$ cat src/rtl/cabac_lps_pipe.sv
// rtl/cabac_lps_pipe.sv - two-stage CABAC LPS sub-range pipeline with valid/ready handshake
module cabac_lps_pipe #(
  parameter int STATE_W = 8,
  parameter int RANGE_W = 9,
  parameter int LPS_W   = 8,
  parameter int DUAL    = 0,
  parameter int TAG_W   = 4
) (
  input  logic               clk,
  input  logic               rst,
  input  logic               in_valid,
  output logic               in_ready,
  input  logic [STATE_W-1:0] s0,
  input  logic [STATE_W-1:0] s1,
  input  logic [RANGE_W-1:0] range,
  input  logic [TAG_W-1:0]   in_tag,
  output logic               out_valid,
  input  logic               out_ready,
  output logic [LPS_W-1:0]   lps,
  output logic [RANGE_W-1:0] rmps,
  output logic               mps,
  output logic [TAG_W-1:0]   out_tag,
  output logic               err
);

  localparam int QS_W   = 5;
  localparam int RS_W   = 4;
  localparam int PROD_W = QS_W + RS_W;
  localparam int LPSF_W = PROD_W + 1;
  localparam int DIFF_W = (RANGE_W > LPSF_W) ? RANGE_W : LPSF_W;

  // Stage 1 front end: effective state, fold and scaling
  logic [STATE_W:0]   st_sum;
  logic [STATE_W-1:0] st;
  logic               mps_in;
  logic [STATE_W-2:0] q;
  logic [QS_W-1:0]    qs_in;
  logic [RS_W-1:0]    rs_in;

  assign st_sum = {1'b0, s0} + {1'b0, s1};
  assign st     = (DUAL != 0) ? STATE_W'(st_sum >> 1) : s0;
  assign mps_in = st[STATE_W-1];
  assign q      = mps_in ? ~st[STATE_W-2:0] : st[STATE_W-2:0];
  assign qs_in  = QS_W'(q >> (STATE_W - 6));
  assign rs_in  = RS_W'(range >> (RANGE_W - 4));

  // Stage 1 registers; the state travels as its mps bit plus its folded/scaled form
  logic               s1_valid;
  logic               s1_mps;
  logic [RANGE_W-1:0] s1_range;
  logic [QS_W-1:0]    s1_qs;
  logic [RS_W-1:0]    s1_rs;
  logic [TAG_W-1:0]   s1_tag;

  // Stage 2 arithmetic on stage 1 contents
  logic [PROD_W-1:0] prod;
  logic [LPSF_W-1:0] lps_full;
  logic [DIFF_W-1:0] diff;

  assign prod     = PROD_W'(s1_qs) * PROD_W'(s1_rs);
  assign lps_full = LPSF_W'(prod >> 1) + LPSF_W'(4);
  assign diff     = DIFF_W'(s1_range) - DIFF_W'(lps_full);

  logic s1_adv;
  logic in_fire;

  assign s1_adv   = !out_valid || out_ready;
  assign in_ready = !rst && (!s1_valid || s1_adv);
  assign in_fire  = in_valid && in_ready;

  always_ff @(posedge clk) begin
    if (rst) begin
      s1_valid  <= 1'b0;
      s1_mps    <= 1'b0;
      s1_range  <= '0;
      s1_qs     <= '0;
      s1_rs     <= '0;
      s1_tag    <= '0;
      out_valid <= 1'b0;
      lps       <= '0;
      rmps      <= '0;
      mps       <= 1'b0;
      out_tag   <= '0;
      err       <= 1'b0;
    end else begin
      if (s1_adv) begin
        out_valid <= s1_valid;
        if (s1_valid) begin
          lps     <= LPS_W'(lps_full);
          rmps    <= RANGE_W'(diff);
          mps     <= s1_mps;
          out_tag <= s1_tag;
        end
      end
      if (!s1_valid || s1_adv) begin
        s1_valid <= in_valid;
        if (in_valid) begin
          s1_mps   <= mps_in;
          s1_range <= range;
          s1_qs    <= qs_in;
          s1_rs    <= rs_in;
          s1_tag   <= in_tag;
        end
      end
      // A non-normalised range still produces a result but is flagged until reset
      if (in_fire && !range[RANGE_W-1]) begin
        err <= 1'b1;
      end
    end
  end

endmodule

$ cat config.mk
export PLATFORM = asap7
export DESIGN_NAME = cabac_lps_pipe
export DESIGN_NICKNAME = d
export VERILOG_FILES = /design/src/rtl/cabac_lps_pipe.sv
export SDC_FILE = /design/constraint.sdc
export NUM_CORES = 1
export LEC_CHECK = 0
export BUFFER_PORTS_ARGS = -buffer_cell BUFx2_ASAP7_75t_R
export CORE_ASPECT_RATIO = 1.25
export CORE_MARGIN = 1
export CORE_UTILIZATION = 30
export CORNER = TC
export DETAILED_ROUTE_END_ITERATION = 10
export PLACE_DENSITY_LB_ADDON = 0.12
export RECOVER_POWER = 25
export SYNTH_ARGS = -nofsm -noshare
export SYNTH_HDL_FRONTEND = slang
export SYNTH_SLANG_ARGS = --single-unit
$ cat constraint.sdc
# times in ps, capacitances in fF
create_clock -name clk -period 760 [get_ports clk]
set_input_delay 0 -clock clk [delete_from_list [all_inputs] [get_ports clk]]
set_output_delay 0 -clock clk [all_outputs]
set_load 1 [all_outputs]
Word level (Yosys, flattened, before mapping). Index checks and enable logic that the tools add are counted.

Register bits: 48. Word-level logic and storage cells: 28. Input bits: 33. Output and inout port bits: 25.

Reduce and logical (&&, ||, !) cells: 11. Bitwise gates (word level): 1. $add $sub $neg: 2. Muxes and demuxes: 1. Multiply operators: 1.

Operator list (count): $add 8x3->9 const B (1); $mul 5x4->9 (1); $sub 9x9->9 (1); $mux 7 (1); $not 7->7 (1); $logic_not 1->1 (4); $reduce_and 2->1 (2); $logic_and 1x1->1 (3); $logic_or 1x1->1 (2).

Logic depth before layout (Yosys ltp). Gate-level depths: netlist of the first run.

Word-level depth: 6. Depth in mapped cells: 17. Gate-level depth less buffers: 15.

Worst setup path before layout of the first run. Ideal clock, no wire load.

Path type: reg-to-reg. Start: register s1_range[8] (netlist name). End: register rmps[7]. Path buffers: 1. Required time: 739.3 ps. Period minus slack after synthesis: 632.9 ps. Data arrival time: 612.2 ps. Library setup time: 20.7 ps. Stages on the path, launching flop included: 16. Slack: 127.1 ps. Cell sequence: DFFHQNx1 -> BUFx2 -> NOR2x1 -> XNOR2x2 -> XNOR2x2 -> FAx1 -> INVx1 -> FAx1 -> INVx1 -> XNOR2x2 -> MAJx2 -> MAJx2 -> MAJx2 -> MAJx2 -> XNOR2x1 -> OAI21x1.

RTL lines: end signal, assigned (line 90) `rmps <= RANGE_W'(diff);`; end, declared (line 20) `output logic [RANGE_W-1:0] rmps,`.

Final worst setup path of the first run.
Start: register s1_range[6]. End: register rmps[8].

Cells in the longest elaborated chain, start to end: 1.

Ends and longest elaborated chain: start, declared (line 50) `logic [RANGE_W-1:0] s1_range;`; start signal, assigned (line 99) `s1_range <= range;`; $sub 9x9->9 (line 62) `assign diff = DIFF_W'(s1_range) - DIFF_W'(lps_full);`.

No other way between the ends. A chain may end at the register's enable or synchronous reset.

==> metrics, run 1 <==
status=finished, final reports clean; number of clock sinks=44; kind of critical path=flip-flop to flip-flop; postcts setup bufs=0; CP max stage cell=FAx1; DP Wirelength=650.1 um; die width=12.98 um; Final nets=471; fmax=1434 MHz; ANT nets after route=0; initial core utilization=30.71%; Final Hold Fails=0; clock tree from TritonCTS=done; CP Launch Type=flip-flop; RSZ-0062 raised after global routing=no; Slew Viols, Final=0; total power=0.1819 mW; worst reg2reg setup slack=63 ps; Slew HR=between 20% and 30%; Power Density=3404 nW/um^2; total core area=147.3 um^2; routed len/inst=approximately 1.6 um; critical-path cell list=BUFx3 > OR2x2 > XNOR2x2 > XNOR2x2 > FAx1 > OR2x2 > OA211x2 > AOI21x1 > AND2x2 > XNOR2x2 > MAJx2 > MAJx2 > OR2x2 > AND4x1 > OR3x1; Max Cap Viol=0; TritonCTS buffer count=5; largest net degree at the start of global routing=42; post-synthesis cell type count=32; Avg Inst Size Synth=0.1253 um^2; synthesis-stage register bit count=44; final wirelength=876 um; boundary pin count=58; Leak=45.03 nW; critical path depth=15; Diodes inserted=0; Layout area overhead=18.15%; YS warnings=1; Mapped Cells=361; Worst Clk Skew=between 2 and 2.5 ps; Total Routing Usage GR=5.356%; crit path DAT=~750 ps; TNS Setup=0 ps; Port Buffers=47; commonest non-fill, non-tap cell in the layout=BUFx2; Worst Path Buf+Inv=1; floorplan row count=50; Root Buffer Master=BUFx4; Tightest Hold Check Type=input pin to flip-flop; Vias/cell=between 6 and 7; Final period util=between 90 and 100%; delay-heaviest family, CP=adder cells; # DRC=0; DRT Pass-1 Iters=3; layout cell share with drive strength beyond 1=50.81%; slowest stage delay, CP=153 ps; Syn Nets=400; clock slew at reported path FFs=26 ps; Worst EP required=816 ps; Max clock buf depth=2; min Tclk post-route=approximately 700 ps; GP Congestion=0.5280; sequential area share after synthesis=28.37%; critical-path maximum fanout=8; worst r2r src=s1_range[6]; DR iter-0 viols=between 40 and 50; Worst IR Drop VDD=1276 uV; critical path capture point=rmps[8]; die area=204.2 um^2; Least-Margin Pin Slew=237.8 ps; Die Y=15.73 um; global-route wire length before repair=about 1.4 mm; Mapped Area=45.23 um^2; most frequent cells in the layout=BUFx2, DFFHQNx1, OA211x2; final-report setup violation count=0; Vias=around 3.2k; CP endpoint kind=flip-flop; R2R Path End=rmps[8]; crit path from=s1_range[6]; grt ovf=0; cells on worst reg2reg path=15; vias in the first global route=3,047; H-tree levels=2; Worst-Skew Late Latency=57 ps
layout make-up:
class / instances / area [um^2]
sequential: 44 / 12.83
clock buffer: 7 / 0.6561
multi-input combinational: 247 / 28.26
tap: 100 / 2.916
fill: 765 / 93.82
clock inverter: 1 / 0.1021
timing repair buffer: 93 / 6.882
inverter: 41 / 1.793
per-layer routing:
layer  part of all wire (%)  wire [um]  track usage [%]  vias to the layer above
M7                        0          0                0                        -
M4                      6.4         56            1.993                       24
M5                      2.5         22            1.458                        0
M2                       42        365            11.85                     1746
M6                        0          0                0                        0
M3                       49        430            10.73                      121
M1                        -          -                -                     1332
sequential cells by signal (all words and copies together) (netlist names):
signal	count
err	1
s1_mps	1
s1_tag	4
rmps	9
s1_qs	5
out_tag	4
out_valid	1
lps	8
mps	1
s1_range	9
s1_valid	1
how the worst min path moves through the flow:
stage	start	cells after the start	to	slack, ps
floorplan	range[8]	2	err	16
global placement	rst	2	s1_valid	28
detailed placement	rst	2	s1_valid	28
CTS	rst	4	err	0.4
global route	rst	4	err	1
finish	rst	4	err	1
Yosys cell counts, drive strengths merged:
library cell | n | area share [%]
AOI21 | 4 | 1.0
MAJ | 12 | 3.5
AOI22 | 1 | 0.32
BUF | 29 | 5.2
OA211 | 43 | 11
AO22 | 3 | 0.87
OA31 | 1 | 0.48
OR4 | 2 | 0.45
OA21 | 8 | 1.8
DFFHQN | 44 | 28
XNOR2 | 24 | 8.7
OA221 | 1 | 0.52
NOR2 | 24 | 4.6
OA33 | 1 | 0.32
INV | 41 | 4.0
FA | 6 | 2.7
AO221 | 4 | 1.3
OR3 | 18 | 3.5
AND4 | 1 | 0.23
NOR3 | 1 | 0.35
NAND3 | 1 | 0.35
OAI21 | 6 | 1.5
AO21 | 18 | 3.5
OR2 | 13 | 2.5
NAND2 | 32 | 6.2
OA22 | 2 | 0.64
AND2 | 7 | 1.4
XOR2 | 12 | 4.3
AND3 | 2 | 0.39
report_power, final:
part / total, mW / switching (mW) / internal [mW] / leakage [nW]
registers: 0.0793 / 0.00454 / 0.0747 / 9.94
logic: 0.0639 / 0.0286 / 0.0353 / 34.2
clock network: 0.0387 / 0.0233 / 0.0154 / 0.861
total: 0.182 / 0.0564 / 0.125 / 45.0
worst reg2reg max path, stage delays in order (launching register included):
cell and delay (ps):
DFFHQNx1 81, BUFx3 39, OR2x2 27, XNOR2x2 29, XNOR2x2 36, FAx1 153, OR2x2 56, OA211x2 39
AOI21x1 21, AND2x2 31, XNOR2x2 42, MAJx2 34, MAJx2 36, OR2x2 28, AND4x1 16, OR3x1 28
through the flow:
stage | hold WS, ps | setup slack, ps | area, um^2 | utilization (%) | std cells
after detailed placement | 28.38 | 64.65 | 49.83 | 33.84 | 486
after CTS | 0.3527 | 65.24 | 53.44 | 36.29 | 533
after global routing | 1.076 | 41.41 | 53.44 | 36.29 | 533
final | 0.9688 | 62.60 | 53.44 | 36.29 | 533
after floorplan | 15.53 | 127.1 | 45.23 | - | 361
after global placement | 28.31 | 70.56 | 49.83 | 33.84 | 486
cell families (layout without fill, tap and decap cells):
family	after synthesis	count (layout)	synth area share [%]
XOR/XNOR	36	36	12.93
AND/OR/NAND/NOR	101	101	19.95
AO/OA/AOI/OAI	92	92	23.40
flip-flops	44	44	28.37
adder cells (fa/ha/maj)	18	18	6.190
buffers and inverters	70	142	9.155
timing repair:
action	4_1_cts	5_1_grt
hold buffers	39	0
endpoints found under the hold margin	24	0
resized for setup	0	0
(Power assumes the default switching activity.)
==> run 2: changes to the inputs <==
- ABC_AREA: default -> 1
- CELL_PAD_IN_SITES_DETAIL_PLACEMENT: default -> 0
- CELL_PAD_IN_SITES_GLOBAL_PLACEMENT: default -> 2
==> run 2 against run 1 <==
Net effect: critical path depth up 5; non-clock buffer count rose by 2; hold slack improved by 0.67 ps; first-iteration DRC count is 61% higher; wire length rose by 3.2%; total power is 8.3% higher; sequential power barely moved; utilization rose by 0.92 points; critical endpoint unchanged; largest cell class unchanged; largest power group unchanged; highest routed layer unchanged.
==> metrics, run 2 <==
Diodes inserted=0; Total Routing Usage GR=5.608%; ys flop type=DFFHQNx1; worst reg2reg setup slack=84 ps; M3 WL=476 um; boundary pin count=58; Layout area overhead=20.98%; Final Hold Fails=0; Worst IR Drop VDD=approximately 1700 uV; min Tclk post-route=675.7 ps; fill count=792; Leak=46.64 nW; CP Launch Type=flip-flop; total core area=between 100 and 150 um^2; critical-path maximum fanout=7; Inst Count DP=511; WHS Endpoint=err; M2 WL=approximately 360 um; Max Cap Viol=0; Final nets=502; final-report setup violation count=0; Tightest Hold Check Type=input pin to flip-flop; YS warnings=1; GP Congestion=just over 0.5; Mapped Area=45.52 um^2; DRT Pass-1 Iters=2; Least-Margin Pin Slew=between 200 and 250 ps; Max clock buf depth=2; clock tree from TritonCTS=done; Hold Crit Depth=5; commonest non-fill, non-tap cell in the layout=BUFx2; Avg Inst Size Synth=0.1201 um^2; crit path DAT=720 ps; Die Y=15.77 um; layout cell share with drive strength beyond 1=43.84%; TNS Setup=0 ps; R2R Path End=rmps[8]; Root Buffer Master=BUFx4; Synth top area share=28.19%; Placement Setup Slack=14.67 ps; ANT nets after route=0; most frequent cells in the layout=BUFx2, INVx1, DFFHQNx1; initial core utilization=30.76%; clock slew at reported path FFs=29 ps; vias in the first global route=3,133; final wirelength=904 um; kind of critical path=flip-flop to flip-flop; post-synthesis cell type count=30; DP Wirelength=approximately 700 um; Synth area leader=DFFHQNx1; routing usage on M4=1.297%; DR iter-0 viols=66; H-tree levels=2; worst r2r src=s1_range[8]; global-route M2 utilization=between 10% and 20%; Worst EP required=805 ps; die area=205.3 um^2; GRT Max-Usage Layer=M3; die width=13.02 um; TritonCTS buffer count=5; floorplan row count=50; PostCTS Resize Cnt=0; sequential area share after synthesis=28.19%; Post-synth ARST share=0%; CP endpoint kind=flip-flop; fmax=1480 MHz; most common cell in the synthesized netlist=INVx1; Slew Viols, Final=0; routing usage on M3=12.47%; cells on worst reg2reg path=20; number of clock sinks=44; RSZ-0062 raised after global routing=no; final worst slack=84.32 ps; Final period util=88.91%; hold_ws=approximately 1.6 ps; status=finished, final reports clean; Power Density=approximately 3600 nW/um^2; Mapped Cells=roughly 380; grt ovf=0; Worst-Skew Late Latency=59 ps; global-route wire length before repair=1.466 mm; Worst Clk Skew=5.348 ps; hold path startpoint=range[8]; Syn Nets=418; synthesis-stage register bit count=44; largest net degree at the start of global routing=35; Port Buffers=47; # DRC=0; top post-synthesis cells by count=INVx1, DFFHQNx1, NOR2x1; Slew HR=29.65%; non-filler cells, final=563; top cells by area, synth=DFFHQNx1, XOR2x2, NOR2x1; routed wl M4=around 36 um; Vias=3,160; top flop regs=rmps (9), s1_range (9), lps (8); Vias/cell=5.613; routed len/inst=1.606 um
[run 2: changes by cell type after synthesis, moves of 10 or more]
cell	previous run	this run
AOI21x1	4	25
XOR2x2	12	23
OR3x1	18	2
XNOR2x2	19	5
NOR2x1	24	39
INVx1	41	62
OAI21x1	6	21
OA211x2	43	17
OR2x2	13	3
BUFx2	25	14
OA21x2	8	33
[run 2: how the worst max path moves through the flow]
stage	start	endpoint	slack [ps]	cells after the start
after floorplan	s1_range[8]	rmps[6]	183	20
after global placement	s1_range[8]	rmps[8]	23	16
after detailed placement	s1_range[8]	rmps[8]	15	16
after CTS	s1_range[8]	rmps[8]	17	16
after global routing	s1_range[8]	rmps[8]	48	20
final	s1_range[8]	rmps[8]	84	20
[run 2: area by class of cell]
cell class	instances	area [um^2]	area share, %
Timing Repair Buffer	95	6.998	12.71
Inverter	63	2.770	5.030
Multi-Input combinational cell	254	28.40	51.58
Tap cell	100	2.916	5.295
Clock buffer	7	1.152	2.092
Sequential cell	44	12.83	23.30
[run 2: through the flow]
step                      instance area, um^2  power, mW  utilization (%)
after floorplan                         45.52     0.1330                -
after global placement                  50.61     0.1424            34.20
after detailed placement                50.61     0.1427            34.20
after CTS                               54.89     0.1986            37.09
after global routing                    55.07     0.2042            37.21
final                                   55.07     0.1970            37.21
[run 2: repair_timing]
action,4_1_cts,5_1_grt
setup buffers,0,2
hold buffers,43,0
endpoints found under the hold margin,31,0
endpoints found under the setup margin,0,4
[run 2: metal layers]
layer | part of all wire (%) | vias up
M2 | 40 | 1697
M4 | 4.0 | 32
M1 | - | 1356
M3 | 53 | 75
M7 | 0 | -
M6 | 0 | 0
M5 | 3.5 | 0
[run 2: kinds of logic after synthesis]
group | share of synthesized area, %
buffers and inverters | 9.417
AO/OA/AOI/OAI | 26.81
adder cells (fa/ha/maj) | 3.844
AND/OR/NAND/NOR | 21.49
flip-flops | 28.19
XOR/XNOR | 10.25
[run 2: critical path: stages, from the launching register on]
cell      delay, ps
DFFHQNx1         90
NOR2x1           40
XOR2x2           42
XOR2x2           28
FAx1             96
INVx1            20
NAND2x1          31
AND2x2           39
INVx1            19
OAI21x1          13
AOI21x1          28
NAND2x1          15
AOI21x1          25
OAI21x1          30
NOR2x1           27
NOR2x1           26
NAND2x2          21
NAND2x2          20
OAI21x1          18
AOI21x1          12
AOI21x1          17
[run 2: power breakdown]
part           total (mW)  internal (mW)  switching [mW]  leakage, nW
logic              0.0638         0.0318          0.0319         35.1
registers          0.0796         0.0745         0.00509         9.95
clock network      0.0536         0.0305          0.0230         1.62
==> run 3: changes to the inputs <==
- CTS_BUF_LIST: default -> BUFx4_ASAP7_75t_R BUFx8_ASAP7_75t_R BUFx16f_ASAP7_75t_R
==> run 3 against run 2 <==
Net effect: total power down 4.7%; maximum frequency down 0.24%; clock power down 17%; final cell count unchanged; setup slack worse by 1.6 ps; sequential power about the same; hold slack better by 0.22 ps; largest power group unchanged; highest routed layer unchanged.
==> metrics, run 3 (same netlist as run 2, synthesis figures left out) <==
TNS Setup=0 ps; initial core utilization=a little under a third; routing usage on M4=1.297%; total core area=148.0 um^2; min Tclk post-route=677.3 ps; global-route M2 utilization=11.61%; total power=0.1877 mW; GRT Max-Usage Layer=M3; Hold Crit Depth=5; RSZ-0062 raised after global routing=no; TritonCTS buffer count=5; top flop regs=rmps (9), s1_range (9), lps (8); Worst EP required=around 800 ps; largest net degree at the start of global routing=35; layout cell share with drive strength beyond 1=43.84%; floorplan row count=50; boundary pin count=between 50 and 60; Least-Margin Pin Slew=225.8 ps; Final nets=approximately 500; routed len/inst=1.606 um; number of clock sinks=44; Die Y=15.77 um; Total Routing Usage GR=5.622%; post-route core utilization=37.03%; commonest non-fill, non-tap cell in the layout=BUFx2; hold path startpoint=range[8]; ANT nets after route=0; most frequent cells in the layout=BUFx2, INVx1, DFFHQNx1; Final Hold Fails=0; WHS Endpoint=err; final-report setup violation count=0; clock slew at reported path FFs=29 ps; global-route wire length before repair=1.469 mm; PostCTS Resize Cnt=0; Diodes inserted=0; Layout area overhead=20.40%; crit path DAT=roughly 720 ps; # DRC=0; Worst Clk Skew=5.139 ps; kind of critical path=flip-flop to flip-flop; CP Launch Type=flip-flop; worst reg2reg setup slack=83 ps; Vias=3,150; die width=13.02 um; Worst-Skew Late Latency=just under 60 ps; GP Congestion=0.5135; Slew Viols, Final=0; Worst IR Drop VDD=~1400 uV; Tightest Hold Check Type=input pin to flip-flop; cells on worst reg2reg path=20; Max clock buf depth=2; fmax=1476 MHz; DP Wirelength=700 um; Port Buffers=47; Placement Setup Slack=~15 ps; vias in the first global route=~3.1k; Vias/cell=roughly 5.6; Slew HR=29.44%; final worst slack=82.69 ps; critical-path maximum fanout=7; Final period util=89.12%; final wirelength=904 um; H-tree levels=2; R2R Path End=rmps[8]; Power Density=3424 nW/um^2; DRT Pass-1 Iters=2; status=finished, final reports clean; routing usage on M3=between 10% and 20%; worst r2r src=s1_range[8]; CP endpoint kind=flip-flop; clock tree from TritonCTS=done; die area=205.3 um^2; DR iter-0 viols=61; Leak=46.18 nW; Max Cap Viol=0; Root Buffer Master=BUFx4; grt ovf=0
[run 3: changes by cell type in the layout (fill, tap and decap cells not counted), sizes merged]
cell,before,now
BUF,102,101
INV,63,64
[run 3: repair_timing]
action	4_1_cts	5_1_grt
endpoints found under the hold margin	31	0
setup buffers	0	2
hold buffers	43	0
setup endpoints to repair	0	4
[run 3: metrics by stage]
| stage | std cells | area (um^2) | hold slack (ps) |
|---|---|---|---|
| floorplan | 379 | 45.52 | 9.233 |
| global placement | 511 | 50.61 | 27.52 |
| detailed placement | 511 | 50.61 | 27.59 |
| CTS | 561 | 54.63 | 1.889 |
| global route | 563 | 54.81 | 1.366 |
| finish | 563 | 54.81 | 1.862 |
[run 3: how the worst max path moves through the flow]
| stage | startpoint | slack (ps) | end | depth (start not counted) |
|---|---|---|---|---|
| floorplan | s1_range[8] | 183 | rmps[6] | 20 |
| detailed placement | s1_range[8] | 15 | rmps[8] | 16 |
| global placement | s1_range[8] | 23 | rmps[8] | 16 |
| CTS | s1_range[8] | 16 | rmps[8] | 16 |
| finish | s1_range[8] | 83 | rmps[8] | 20 |
| global route | s1_range[8] | 47 | rmps[8] | 20 |
[run 3: layer usage]
| layer | share of wire [%] | wire (um) |
|---|---|---|
| M7 | 0 | 0 |
| M6 | 0 | 0 |
| M5 | 3.5 | 32 |
| M4 | 4.1 | 37 |
| M3 | 53 | 476 |
| M2 | 39 | 357 |
[run 3: where the power goes]
| part | total, mW | switching [mW] | leakage [nW] | internal, mW |
|---|---|---|---|---|
| Combinational | 0.0638 | 0.0319 | 35.1 | 0.0318 |
| Sequential | 0.0796 | 0.00508 | 9.95 | 0.0745 |
| Clock | 0.0443 | 0.0231 | 1.16 | 0.0212 |
| Total | 0.188 | 0.0601 | 46.2 | 0.128 |
[run 3: final cells by class]
cell class                      count  area [um^2]
Inverter                           63        2.770
Clock buffer                        6       0.8311
Timing Repair Buffer               95        6.998
Clock inverter                      1      0.05832
Fill cell                         790        93.18
Multi-Input combinational cell    254        28.40
Tap cell                          100        2.916
Sequential cell                    44        12.83
[run 3: worst max-delay path, cell delays in order, from the launching register on]
cell and delay, ps:
DFFHQNx1 90, NOR2x1 41, XOR2x2 42, XOR2x2 28, FAx1 96, INVx1 20, NAND2x1 31, AND2x2 39
INVx1 19, OAI21x1 13, AOI21x1 28, NAND2x1 15, AOI21x1 25, OAI21x1 30, NOR2x1 28, NOR2x1 26
NAND2x2 21, NAND2x2 20, OAI21x1 18, AOI21x1 12, AOI21x1 17
